### config.mk
export PLATFORM = ihp-sg13g2
export DESIGN_NAME = i2c_slave
export DESIGN_NICKNAME = d
export VERILOG_FILES = /design/src/rtl/i2c_pkg.sv /design/src/rtl/i2c_sync_edge.sv /design/src/rtl/i2c_slave.sv
export SDC_FILE = /design/constraint.sdc
export NUM_CORES = 1
export LEC_CHECK = 0
export BUFFER_PORTS_ARGS = -buffer_cell sg13g2_buf_2
export CORE_ASPECT_RATIO = 2
export CORE_MARGIN = 24
export CORE_UTILIZATION = 32
export DETAILED_ROUTE_END_ITERATION = 8
export PLACE_DENSITY = 0.59
export REMOVE_ABC_BUFFERS = 1
export SYNTH_ARGS = -nofsm -noshare
export SYNTH_HDL_FRONTEND = slang
export SYNTH_SLANG_ARGS = --single-unit
### constraint.sdc
create_clock -name clk -period 1.75 [get_ports clk]
set_input_delay 0 -clock clk [delete_from_list [all_inputs] [get_ports clk]]
set_output_delay 0 -clock clk [all_outputs]
set_load 0.01 [all_outputs]
### src/rtl/i2c_pkg.sv
// i2c_pkg -- definitions shared by the I2C slave and the I2C master.
//   i2c_state_e : one-hot protocol states (IDLE .. IGNORE)
//   BYTE_BITS   : bits per byte on the wire
//   SDA_ACK/NACK: bus levels for the acknowledge bit
//   ack_oe()    : pad output-enable needed to put a given level on sda
package i2c_pkg;

  localparam int BYTE_BITS = 8;

  localparam logic SDA_ACK  = 1'b0;
  localparam logic SDA_NACK = 1'b1;

  typedef enum logic [7:0] {
    ST_IDLE    = 8'b0000_0001,
    ST_DEVADDR = 8'b0000_0010,
    ST_DEVACK  = 8'b0000_0100,
    ST_REGADDR = 8'b0000_1000,
    ST_REGACK  = 8'b0001_0000,
    ST_DATA    = 8'b0010_0000,
    ST_DATAACK = 8'b0100_0000,
    ST_IGNORE  = 8'b1000_0000
  } i2c_state_e;

  // Open-drain pad: only a low level is driven, a high level is a release.
  function automatic logic ack_oe(input logic level);
    return (level == SDA_ACK) && (level != SDA_NACK);
  endfunction

endpackage

### src/rtl/i2c_sync_edge.sv
// i2c_sync_edge -- 2-flop synchronizer for one bus line plus edge pulses.
//   clk_i   : system clock
//   rst_i   : synchronous active-high reset (flops go to idle bus level 1)
//   d_i     : asynchronous bus line
//   level_o : synchronized level
//   rise_o  : one-clk pulse on a synchronized 0->1 transition
//   fall_o  : one-clk pulse on a synchronized 1->0 transition
module i2c_sync_edge (
  input  logic clk_i,
  input  logic rst_i,
  input  logic d_i,
  output logic level_o,
  output logic rise_o,
  output logic fall_o
);

  // [0] metastability flop, [1] synchronized level, [2] previous level
  logic [2:0] sync_q;

  always_ff @(posedge clk_i) begin
    // NOTE: reset to the idle bus level (1), not 0, so releasing reset
    // cannot manufacture an sda falling edge that looks like a START.
    if (rst_i) sync_q <= 3'b111;
    else       sync_q <= {sync_q[1:0], d_i};
  end

  assign level_o = sync_q[1];
  assign rise_o  =  sync_q[1] & ~sync_q[2];
  assign fall_o  = ~sync_q[1] &  sync_q[2];

endmodule

### src/rtl/i2c_slave.sv
// i2c_slave -- write-only I2C register-bus slave, oversampled by clk.
//   clk       : system clock (scl is only sampled, never used as a clock)
//   rst       : synchronous active-high reset
//   scl_in    : bus clock from the master
//   sda_in    : resolved bus data line
//   sda_oe    : 1 pulls sda low (ACK), 0 releases it
//   reg_addr  : register address of the current write (auto-increments)
//   reg_wdata : received data byte
//   reg_wr_en : one-clk strobe qualifying reg_addr/reg_wdata
//   busy      : high from START until STOP or reset
//   ack_err   : sticky, set when a read to this address is NACKed
// DATA_WIDTH is expected to be at least BYTE_BITS; the device-address
// byte always occupies the low BYTE_BITS of the shift register.
module i2c_slave
  import i2c_pkg::*;
#(
  parameter logic [6:0] SLV_ADDRESS = 7'h50,
  parameter int         DATA_WIDTH  = 8
) (
  input  logic                  clk,
  input  logic                  rst,
  input  logic                  scl_in,
  input  logic                  sda_in,
  output logic                  sda_oe,
  output logic [DATA_WIDTH-1:0] reg_addr,
  output logic [DATA_WIDTH-1:0] reg_wdata,
  output logic                  reg_wr_en,
  output logic                  busy,
  output logic                  ack_err
);

  localparam int                CNT_W    = $clog2(DATA_WIDTH);
  localparam logic [CNT_W-1:0]  CNT_LAST = CNT_W'(DATA_WIDTH - 1);

  logic scl_lvl, scl_rise, scl_fall;
  logic sda_lvl, sda_rise, sda_fall;

  i2c_sync_edge u_scl_sync (
    .clk_i  (clk),
    .rst_i  (rst),
    .d_i    (scl_in),
    .level_o(scl_lvl),
    .rise_o (scl_rise),
    .fall_o (scl_fall)
  );

  i2c_sync_edge u_sda_sync (
    .clk_i  (clk),
    .rst_i  (rst),
    .d_i    (sda_in),
    .level_o(sda_lvl),
    .rise_o (sda_rise),
    .fall_o (sda_fall)
  );

  i2c_state_e            state_q;
  logic [DATA_WIDTH-1:0] shift_q;
  logic [CNT_W-1:0]      cnt_q;
  logic [DATA_WIDTH-1:0] addr_q;
  logic [DATA_WIDTH-1:0] wdata_q;
  logic                  wr_en_q;
  logic                  oe_q;
  logic                  busy_q;
  logic                  ack_err_q;

  logic                  start_det, stop_det, byte_done;
  logic [DATA_WIDTH-1:0] shift_d;
  logic [BYTE_BITS-1:0]  dev_byte;
  logic                  addr_match;

  assign start_det  = sda_fall & scl_lvl;
  assign stop_det   = sda_rise & scl_lvl;
  assign shift_d    = {shift_q[DATA_WIDTH-2:0], sda_lvl};
  assign byte_done  = scl_rise && (cnt_q == CNT_LAST);
  assign dev_byte   = shift_d[BYTE_BITS-1:0];
  assign addr_match = (dev_byte[BYTE_BITS-1:1] == SLV_ADDRESS);

  always_ff @(posedge clk) begin
    if (rst) begin
      state_q   <= ST_IDLE;
      shift_q   <= '0;
      cnt_q     <= '0;
      addr_q    <= '0;
      wdata_q   <= '0;
      wr_en_q   <= 1'b0;
      oe_q      <= 1'b0;
      busy_q    <= 1'b0;
      ack_err_q <= 1'b0;
    end else begin
      // NOTE: default first; a later non-blocking assignment in this block
      // overrides it, which is what makes wr_en_q a single-cycle pulse.
      wr_en_q <= 1'b0;

      // Address advances only after the strobe cycle, so the strobe sees
      // the address the byte was written to.
      if (wr_en_q) addr_q <= addr_q + 1'b1;

      // Bus conditions outrank scl edges; a partial byte is simply dropped.
      if (start_det) begin
        state_q <= ST_DEVADDR;
        cnt_q   <= '0;
        oe_q    <= 1'b0;
        busy_q  <= 1'b1;
      end else if (stop_det) begin
        state_q <= ST_IDLE;
        cnt_q   <= '0;
        oe_q    <= 1'b0;
        busy_q  <= 1'b0;
      end else begin
        unique case (state_q)
          ST_DEVADDR, ST_REGADDR, ST_DATA: begin
            if (scl_rise) begin
              shift_q <= shift_d;
              cnt_q   <= cnt_q + 1'b1;
            end
            if (byte_done) begin
              cnt_q <= '0;
              if (state_q == ST_DEVADDR) begin
                if (addr_match && dev_byte[0] == 1'b0) begin
                  state_q <= ST_DEVACK;
                end else begin
                  // Reads are not supported: NACK and remember it.
                  if (addr_match) ack_err_q <= 1'b1;
                  state_q <= ST_IGNORE;
                end
              end else if (state_q == ST_REGADDR) begin
                addr_q  <= shift_d;
                state_q <= ST_REGACK;
              end else begin
                wdata_q <= shift_d;
                wr_en_q <= 1'b1;
                state_q <= ST_DATAACK;
              end
            end
          end

          // First scl fall after the byte drives ACK, the second releases
          // it, so the master sees it for exactly one scl high period.
          ST_DEVACK, ST_REGACK, ST_DATAACK: begin
            if (scl_fall) begin
              if (!oe_q) begin
                oe_q <= ack_oe(SDA_ACK);
              end else begin
                oe_q    <= 1'b0;
                state_q <= (state_q == ST_DEVACK) ? ST_REGADDR : ST_DATA;
              end
            end
          end

          default: ;  // IDLE and IGNORE only leave on START/STOP
        endcase
      end
    end
  end

  assign sda_oe    = oe_q;
  assign reg_addr  = addr_q;
  assign reg_wdata = wdata_q;
  assign reg_wr_en = wr_en_q;
  assign busy      = busy_q;
  assign ack_err   = ack_err_q;

endmodule

======== After elaboration in Yosys (flattened, before gate mapping) ========
Cells that the tools add are included.
operators by class
  $add $sub $neg .......................... 2
  eq/ne operators ......................... 14
  mux-type cells .......................... 23
  bitwise gates (word level) .............. 17
  reductions and logical operators ........ 17
operator list
  operator                                             count
  two-way mux 8 bit                                    12
  case mux 8 bit (2 select lines)                      1
  != test 4 bit, second input constant                 3
  AND reduction 4 bit                                  3
  NOT 1 bit                                            11
  OR reduction 3 bit                                   3
  adder 8 x 1 -> 8 bit, second input constant          1
  equality test 8 x 2 -> 1 bit, second input constant  1
  equality test 8 x 3 -> 1 bit, second input constant  1
  equality test 8 x 4 -> 1 bit, second input constant  1
  equality test 8 x 5 -> 1 bit, second input constant  1
  equality test 8 x 6 -> 1 bit, second input constant  1
  equality test 8 x 7 -> 1 bit, second input constant  1
  equality test 7 bit, second input constant           1
  two-way mux 7 bit                                    1
  AND reduction 7 bit                                  1
  AND 1 bit                                            6
  two-way mux 3 bit                                    2
  two-way mux 6 bit                                    1
  != test 2 bit, second input constant                 3
  AND reduction 6 bit                                  1
  nonzero test 2 bit                                   3
  OR reduction 6 bit                                   1
  two-way mux 1 bit                                    4
  other kinds (6)                                      9
word-level totals
  register bits ........................... 44
  input port bits ......................... 4
  output and inout bits ................... 20
  word-level logic and storage cells ...... 85

======== Logic depth before layout (Yosys ltp) ========
Gate-level depths: netlist of the first run.
  depth after elaboration ................. 8
  mapped depth ............................ 7
  gate-level depth less buffers ........... 5

======== Hierarchy ========
Synthesis of the first run repeated with hierarchy kept, for this count alone.
unflattened totals
  cells, all modules ...................... 234
  area, all modules ....................... 4,026.1 um2
by module, submodules not included
  module         instances  cells an instance  area an instance (um2)  seq. area each (um2)
  i2c_slave      1          216                3,626.9                 1,861.6
  i2c_sync_edge  2          9                  199.6                   147.0

======== Worst setup path before layout of the first run ========
No wires, ideal clock.
  path type ............................... register to register
  start point ............................. reg u_scl_sync.sync_q[1]
  end point ............................... reg state_q[6]
  setup time .............................. 124 ps
  data arrival time ....................... 1,033 ps
  data required time ...................... 1,626 ps
  setup slack ............................. 593 ps
  stages on the path, launching flop included .. 8
  buffers on the path ..................... 2
  clock period less this slack ............ 1,157 ps
  cells stage by stage .................... dfrbpq_1 -> nor2b_2 -> nand4_1 -> buf_4 -> or3_2 -> buf_8 -> or3_1 -> a21oi_1
on the way
  word-level cells in the longest chain between the ends .. 4
  elaborated cells between the ends (all ways) .. 10
  classes of those cells .................. eq/ne: 2; bitwise: 5; reduce/logical: 3
RTL lines
  what                                            line                                      source
  start, declared                                 i2c_sync_edge.sv:18                       logic [2:0] sync_q;
  start signal, assigned                          i2c_sync_edge.sv:24                       else sync_q <= {sync_q[1:0], d_i};
  AND 1 bit or NOT 1 bit (tied branches)          i2c_sync_edge.sv:28, i2c_sync_edge.sv:29
  logical AND 1 bit or AND 1 bit (tied branches)  i2c_slave.sv:74, i2c_sync_edge.sv:29
  != test 2 bit (no line)                         -
  AND reduction 4 bit (no line)                   -
  end signal, assigned                            i2c_slave.sv:145                          state_q <= (state_q == ST_DEVACK) ? ST_REGADDR : ST_DATA;
  end, declared                                   i2c_slave.sv:56                           i2c_state_e state_q;
Several ways; a longest one is shown, not always the timed one.
A chain may end at the register's enable or synchronous reset.

======== Worst setup path after layout of the first run ========
  start point ............................. reg state_q[4]
  end point ............................... reg state_q[6]
on the way
  word-level cells in the longest chain between the ends .. 5
  elaborated cells between the ends (all ways) .. 17
  classes of those cells .................. eq/ne: 9; mux: 4; reduce/logical: 4
RTL lines
  what                             line                                source
  equality test 8 x 4 -> 1 bit     i2c_slave.sv:110, i2c_slave.sv:126
  two-way mux 7 bit                i2c_slave.sv:126                    end else if (state_q == ST_REGADDR) begin
  two-way mux 8 bit                i2c_slave.sv:118                    if (state_q == ST_DEVADDR) begin
  two-way mux 8 bit                i2c_slave.sv:116                    if (byte_done) begin
  case mux 8 bit (2 select lines)  i2c_slave.sv:110                    unique case (state_q)
Several ways; a longest one is shown, not always the timed one. The select of a mux whose other input is x is not followed.

==> run metrics, run 1 <==
GP Congestion 0.4607; Crit Reg-Reg Endpoint state_q[6]; Wirelength per Cell 22.74 microns; ant diodes 0; core area 12420 sq um; CP required 1790 ps; setup slack at placement 435.2 ps; cell area power density 425.9 nW/um^2; row cnt 41; WP data arrival 1380 ps; ys flop type dfrbpq_1; Placed Cells 314; DR pass1 iterations 4; I/O Buffers 23; Worst Reg-to-Reg Cells 6; CP Max Fanout 8; Final Non-Filler Cells 329; Slew Limit Fails 0; Synth Instances 249; latest clock arrival within the worst-skew pair 170 ps; post-route ant nets 0; FF/Latch Area 2156 sq um; TritonCTS buffer count 9; CP Class reg2reg; die area 26890 sq um; die height 209.1 microns; clk buf depth 2; post-synthesis compound-gate area fraction 9.563%; Worst Setup EP state_q[6]; TritonCTS clock tree built; period utilisation layout 76.62%; share of layout cells above drive strength 1 12.77%; Root Driver buf_8; post-synthesis mux area share 0.4367%; crit start category flop; Fin Setup TNS 0 ps; largest net degree at the start of global routing 9; YS warnings 1; Post-CTS Setup Bufs 0; R2R Path Start state_q[4]; Routed WL 7.482 mm; die width 128.6 microns; combinational family with the most area after synthesis simple AND/OR/NAND/NOR gates; via density per instance 5.611; launch point of the worst path state_q[4]; initial antenna violation count 0; Yosys reg bits 44; Tap Cells 0; post-synthesis simple-gate area fraction 26.99%; RSZ-0062 raised after global routing false; Finish-stage setup viols 0; Max Clk Rate 745.8 MHz; Sink Count 44; total congestion overflow 0; Final min period 1341 ps; post-synthesis sequential area ratio 51.88%; worst hold slack 55.90 ps; most frequent cells in the layout dfrbpq_1 (44), tiehi (44), nand2_1 (38), a21oi_1 (29), nor2_1 (24); xor/xnor cell area share of the yosys netlist 5.240%; max cap viols 0; Fillers 821; first-pass GRT wire length 12.33 mm; Post-Syn Area 4155 sq um; Hold Crit Class in2reg; Syn Area/Cell 16.69 sq um; vias in the first global route 1832; fin worst setup slack 409.2 ps; Starting Density 33.45%; via count 1846; Multi-input gate area 1755 sq um; Peak VDD IR 3.855 mV; H-tree levels 3; DP Wirelength 5.963 mm; outcome complete, no violations; pins over their fanout limit 0; IO Pins 24; Distinct cells, synth 34; clk slew on worst S/H paths 30 ps; actual slew at the worst max-slew pin 369.0 ps; max_slew headroom 85.28%; DR iter-0 viols 72; Total GRT Usage 4.244%; reg-to-reg slack, setup 410 ps; area grow syn2layout 16.46%; Nets 331; Leak Pwr 485.2 nW; Max Clock Skew 2.378 ps; residual DRC count 0; crit path capture type flop; final hold violations 0
[cell usage after synthesis, drive strengths merged (8+ instances only)]
master / count / share of area (%)
nand2: 39 / 6.9
dfrbpq: 44 / 52
xnor2: 12 / 4.2
a21oi: 29 / 6.3
nor4: 8 / 2.9
buf: 12 / 4.4
inv: 10 / 1.3
or2: 8 / 1.8
nand3: 8 / 1.7
o21ai: 12 / 2.6
nor3: 14 / 3.2
nor2: 25 / 4.5
[routing by layer]
metal / GRT usage (%) / up-vias / wire length (microns)
Metal3: 4.959 / 26 / 2487
Metal2: 12.77 / 822 / 4873
Metal4: 0 / 0 / 122
Metal5: 0 / - / 0
Metal1: - / 998 / -
[what timing repair did]
action | in CTS | in global routing
hold buffers | 2 | 0
resized for setup | 0 | 0
hold endpoints to repair | 2 | 0
[worst min-delay path by stage]
| stage | from | endpoint | cells after the start |
|---|---|---|---|
| CTS | rst | u_scl_sync.sync_q[0] | 2 |
| detailed placement | scl_in | u_scl_sync.sync_q[0] | 2 |
| global placement | sda_in | u_sda_sync.sync_q[0] | 2 |
| global route | rst | u_scl_sync.sync_q[0] | 2 |
| finish | rst | u_scl_sync.sync_q[0] | 2 |
| floorplan | rst | ack_err | 1 |
[registers in the layout (all words and copies together) (netlist names), 3 cells and up]
register           count
reg_addr               8
reg_wdata              8
state_q                8
shift_q                7
cnt_q                  3
u_scl_sync.sync_q      3
u_sda_sync.sync_q      3
[worst max-delay path, cell delays in order (launching register included)]
cell      delay [ps]
dfrbpq_1         210
nor3_2           150
nand2_2          150
buf_1            190
or3_2            260
or3_1            170
a21oi_1           90
[kinds of logic after synthesis]
logic type | count (synthesis)
AO/OA/AOI/OAI | 43
XOR/XNOR | 15
buffers and inverters | 22
flip-flops | 44
multiplexers | 1
other | 1
AND/OR/NAND/NOR | 123
[where the power goes]
part / internal [mW] / switching (mW) / total [mW]
Combinational: 0.0173 / 0.0406 / 0.0579
Sequential: 1.35 / 0.00508 / 1.36
Clock: 0.384 / 0.259 / 0.643
[area by class of cell]
cell class / count / share of cell area (%)
inverters: 10 / 1.125
clock buffers: 9 / 4.387
repair buffers: 36 / 6.637
multi-input cells: 182 / 36.26
flip-flops and latches: 44 / 44.54
tie cells: 44 / 6.599
clock inverters: 4 / 0.4499
[metrics by stage]
step                total power [mW]  util, %  instance area (sq um)
floorplan                      1.403        -                   4284
global placement               1.425    36.80                   4572
global route                   2.134    38.95                   4839
detailed placement             1.426    36.80                   4572
CTS                            2.081    38.95                   4839
finish                         2.061    38.95                   4839
Note: power is estimated with default switching activity, not from simulation.
==> inputs of run 2 (changes only) <==
Settings changed: ABC_AREA set to 1, PLACE_DENSITY 0.59 to 0.61.
Clock period 1.75 ns to 1.18 ns, I/O delays scaled along.
==> run 2 against run 1 <==
Compared with the run above: largest cell class unchanged; die area fell by 1.8%; first-iteration DRC count increased by 35%; routed wire length is 6.7% lower; highest routed layer unchanged; critical path type unchanged.
==> run metrics, run 2 <==
WP data arrival 1180 ps; crit path capture type flop; TritonCTS buffer count 9; area grow syn2layout 24.71%; outcome complete, no violations; P_int 2.611 mW; Wirelength per Cell 19.18 microns; Yosys reg bits 44; Reg power frac 66.0%; design area 5046 sq um; critical-path cell list nor2_2 > nand2_2 > nor2_2 > nand2_2 > nand2_2 > nand3_1 > buf_2 > buf_2 > nand4_1 > nand2_1; clk buf depth 2; Starting Density 32.96%; Comb power frac 2.8%; clk slew on worst S/H paths 30 ps; Tap Cells 0; IO Pins 24; most common cell after layout, fill and taps aside tiehi; Finish-stage setup viols 0; period utilisation layout 94.88%; ant diodes 0; max_slew headroom 91.97%; latest clock arrival within the worst-skew pair 170 ps; GP Congestion 0.4928; Sw Ratio 14.47%; post-synth top area share 53.27%; most used routing layer Metal2; Final Non-Filler Cells 364; core area 12270 sq um; Nets 366; grt Metal4 use 0%; die width 127.5 microns; Placed Cells 338; Slew Limit Fails 0; max cap viols 0; Metal2 usage 11.52%; total congestion overflow 0; Routed WL 6.983 mm; Sink Count 44; Hold Crit Class in2reg; share of layout cells above drive strength 1 22.25%; CP required 1240 ps; DP Wirelength 5.404 mm; grt Metal3 use 5.248%; Leak Pwr 467.8 nW; commonest cells in the netlist dfrbpq_1 (44), nor2_1 (44), nand2_1 (33), inv_1 (18), nor3_1 (18); Syn Area/Cell 15.74 sq um; final core utilization 41.11%; Post-Syn Area 4046 sq um; Root Driver buf_8; actual slew at the worst max-slew pin 201.3 ps; via count 1769; vias in the first global route 1798; via density per instance 4.860; Max Clock Skew 1.809 ps; Buf+Inv Stages, Crit Path 2; Peak VDD IR 4.171 mV; largest net degree at the start of global routing 9; YS warnings 1; post-route ant nets 0; pins over their fanout limit 0; DR pass1 iterations 4; Worst path slowest cell dfrbpq_2; I/O Buffers 23; Most Frequent Cell on Critical Path nand2_2; initial antenna violation count 0; H-tree levels 3; cell area power density 605.1 nW/um^2; post-synthesis sequential area ratio 53.27%; DR iter-0 viols 97; Synth Instances 257; ys flop type dfrbpq_1; launch point of the worst path state_q[1]; row cnt 41; synth top area cells dfrbpq_1 (53%), nor2_1 (7.9%), nand2_1 (5.9%), nor3_1 (4.0%), nor2b_1 (3.8%); RSZ-0062 raised after global routing true; min-delay src rst; Total GRT Usage 4.018%; residual DRC count 0; CP Class reg2reg; R2R Path Start state_q[1]; Max Clk Rate 893.2 MHz; Final min period 1120 ps; die height 207.0 microns; TritonCTS clock tree built; post-synth top area cell dfrbpq_1; Distinct cells, synth 26; CP Max Fanout 4; Clk pwr share 31.2%; final hold violations 0; top cell family by delay on the critical path simple AND/OR/NAND/NOR gates; crit start category flop; CP max stage delay 180 ps; placement-stage cell area 4636 sq um; die area 26400 sq um; Net Sw Power 0.4418 mW; most frequent cells in the layout tiehi (44), nor2_1 (43), dfrbpq_1 (40), buf_2 (31), nand2_1 (29); first-pass GRT wire length 11.22 mm
-- run 2: cell count changes after synthesis, moves of 7 or more --
cell,previous run,this run
nor2_2,1,10
or2_1,7,0
nor2_1,24,44
a21oi_1,29,10
nor2b_1,3,17
inv_1,10,18
-- run 2: final timing paths --
check	endpoint	slack, ps	cells past startpoint
max	state_q[1]	60	10
min	reg_addr[4]	150	4
max reg2reg	state_q[1]	60	10
min reg2reg	u_sda_sync.sync_q[1]	270	1
-- run 2: what timing repair did --
action	in CTS	in global routing
hold endpoints to repair	2	0
hold buffers	2	0
setup endpoints to repair	0	27
resized for setup	0	20
setup buffers	0	11
-- run 2: stage by stage --
stage          setup TNS [ps]  setup slack, ps  hold WS [ps]  total power [mW]
3_5_place_dp                0            34.14         164.7             2.107
4_1_cts                     0            19.90         134.2             3.076
5_1_grt                -159.5           -27.53         151.7             3.154
3_3_place_gp                0            40.19         162.8             2.106
2_1_floorplan          -622.9           -77.41         52.72             2.079
6_report                    0            60.44         145.3             3.053
-- run 2: kinds of logic (layout without fill, tap and decap cells) --
logic type      Yosys count  in the layout  share of synthesized area, %
compound gates           18             18                         4.036
xor+xnor                  8              8                         2.870
buf+inv                  30             94                         6.457
flops                    44             44                         53.27
other cells               1             44                        0.1794
simple gates            156            156                         33.18
-- run 2: power groups by stage --
stage	sequential (mW)	combinational (mW)	clock [mW]
after global placement	2.03	0.0743	0
after global routing	2.02	0.0982	1.04
after CTS	2.01	0.0787	0.983
after detailed placement	2.03	0.0744	0
final	2.02	0.0849	0.952
after floorplan	2.03	0.0463	0
-- run 2: layout make-up --
type	instances	area, sq um
clock inverter	4	21.77
multi-input combinational	182	1662
tie	44	319.3
sequential	44	2163
clock buffer	9	212.3
timing repair buffer	60	538.9
inverter	21	128.8
fill	806	7229
-- run 2: worst reg2reg max path, delay by kind of cell, from the launching register on --
family / cells / stage delay, ps
flip-flops: 1 / 180
buffers and inverters: 2 / 220
AND/OR/NAND/NOR: 8 / 580
-- run 2: metal layers --
layer / routed length, microns / up-vias
Metal3: 2445 / 18
Metal5: 0 / -
Metal4: 102 / 0
Metal2: 4435 / 728
Metal1: - / 1023
==> inputs of run 3 (changes only) <==
Settings changed: CORE_UTILIZATION 32 to 45, PLACE_DENSITY 0.61 to 0.78.
==> run 3 against run 2 <==
Compared with the run above: the run now ends with setup timing unresolved; power shrank 10%; combinational power grew 8.1%; core utilization grew 19 points; routed wire length grew 6.6%; sequential share of layout area shrank 1.2 points; register-to-register slack lost 70 ps; clock skew grew 4.6 ps; first-iteration DRC count grew 43%; sequential cell count is the same; count of clock-buffer cells in the layout is the same; non-clock buffer count grew 1.
==> run metrics, run 3 (synthesized netlist as in run 2, its figures left out) <==
Pwr Total 2.733 mW; fin worst setup slack -10.99 ps; WHS Path Cells 1; Nets 367; Slew Limit Fails 0; core area 8575 sq um; clk buf depth 2; WP data arrival 1270 ps; residual DRC count 0; Hold Crit Class reg2reg; DP Wirelength 5.488 mm; Peak VDD IR 6.051 mV; GP Congestion 0.4564; pins over their fanout limit 0; outcome finished with violations; IO Pins 24; share of layout cells above drive strength 1 30.96%; Worst path slowest cell nand4_1; Worst Reg-to-Reg Cells 7; clk slew on worst S/H paths 50 ps; DR iter-0 viols 139; RSZ-0062 raised after global routing true; critical-path cell list nor2_2 > nand2_2 > nor2_2 > nand4_1 > buf_2 > nor2b_1 > nor3_1; actual slew at the worst max-slew pin 207.3 ps; I/O Buffers 23; Max Clk Rate 839.6 MHz; design area 5191 sq um; TritonCTS buffer count 9; via count 1903; min-delay src u_sda_sync.sync_q[0]; placement-stage cell area 4605 sq um; top cell family by delay on the critical path simple AND/OR/NAND/NOR gates; period utilisation layout 100.9%; R2R Path Start state_q[1]; crit path capture type flop; TritonCTS clock tree built; latest clock arrival within the worst-skew pair 230 ps; die height 182.1 microns; die area 20950 sq um; area grow syn2layout 28.30%; Final min period 1191 ps; die width 115.1 microns; first-pass GRT wire length 11.31 mm; Leak Pwr 232.4 nW; crit start category flop; Metal2 wire length 4.765 mm; Routed WL 7.446 mm; Total GRT Usage 5.063%; Max Clock Skew 6.379 ps; Fin Setup TNS -10.99 ps; Starting Density 47.19%; Tap Cells 0; CP required 1260 ps; max cap viols 0; Finish-stage setup viols 1; most common cell after layout, fill and taps aside tiehi; worst hold slack 275.9 ps; H-tree levels 3; reg-to-reg slack, setup -10 ps; max_slew headroom 91.73%; Multi-input gate area 1807 sq um; Metal3 routed WL 2.363 mm; ant diodes 0; largest net degree at the start of global routing 9; Hold EP u_sda_sync.sync_q[1]; failing checks setup timing; Wirelength per Cell 20.40 microns; CP Class reg2reg; final hold violations 0; via density per instance 5.214; Crit Reg-Reg Endpoint reg_wdata[0]; total congestion overflow 0; Sink Count 44; Buf+Inv Stages, Crit Path 1; DR pass1 iterations 4; Most Frequent Cell on Critical Path nor2_2; post-route ant nets 0; CP Max Fanout 6; cell area power density 526.5 nW/um^2; FF/Latch Area 2165 sq um; Metal4 WL 317 microns; CP max stage delay 230 ps; initial antenna violation count 0; most frequent cells in the layout tiehi (44), dfrbpq_1 (39), buf_2 (30), nor2_1 (29), nor2_2 (25); Root Driver buf_4; Fillers 490; vias in the first global route 1818; row cnt 34
-- run 3: through the flow --
stage          utilization, %  cells  setup WS (ps)
2_1_floorplan               -    291         -77.41
3_3_place_gp            53.70    334          48.69
3_5_place_dp            53.70    334          26.37
4_1_cts                 56.52    353          2.674
5_1_grt                 60.54    365         -111.5
6_report                60.54    365         -10.99
-- run 3: per-layer routing --
metal	up-vias	share of wire, %	track usage, %
Metal1	1024	-	-
Metal5	-	0	0
Metal2	824	64	15.10
Metal4	0	4.3	0.06624
Metal3	55	32	5.974
-- run 3: cell type report --
class	count	share of cell area [%]
timing repair buffer	61	11.74
multi-input combinational	182	34.81
tie	44	6.152
inverter	21	2.656
clock inverter	4	0.4194
sequential	44	41.70
clock buffer	9	2.517
-- run 3: worst max-delay path by stage --
| stage | start | endpoint | slack, ps | cells past startpoint |
|---|---|---|---|---|
| after global routing | state_q[6] | reg_wdata[0] | -110 | 7 |
| after detailed placement | state_q[3] | shift_q[6] | 30 | 11 |
| after floorplan | u_scl_sync.sync_q[1] | reg_wdata[0] | -80 | 6 |
| after global placement | state_q[3] | shift_q[6] | 50 | 11 |
| final | state_q[1] | reg_wdata[0] | -10 | 7 |
| after CTS | state_q[3] | shift_q[6] | 3 | 11 |
-- run 3: repair_timing --
action                     CTS  global route
setup buffers                3            12
resized for setup            1            53
hold buffers                 3             0
setup endpoints to repair    1            32
hold endpoints to repair     3             0
pin swaps                    1            15
-- run 3: worst register-to-register path: stages, from the launching register on --
cell	delay, ps
dfrbpq_2	200
nor2_2	90
nand2_2	80
nor2_2	110
nand4_1	230
buf_2	160
nor2b_1	90
nor3_1	100
-- run 3: where the power goes --
part / internal, mW / switching [mW]
registers: 2.00 / 0.00505
clock network: 0.291 / 0.342
logic: 0.0311 / 0.0606
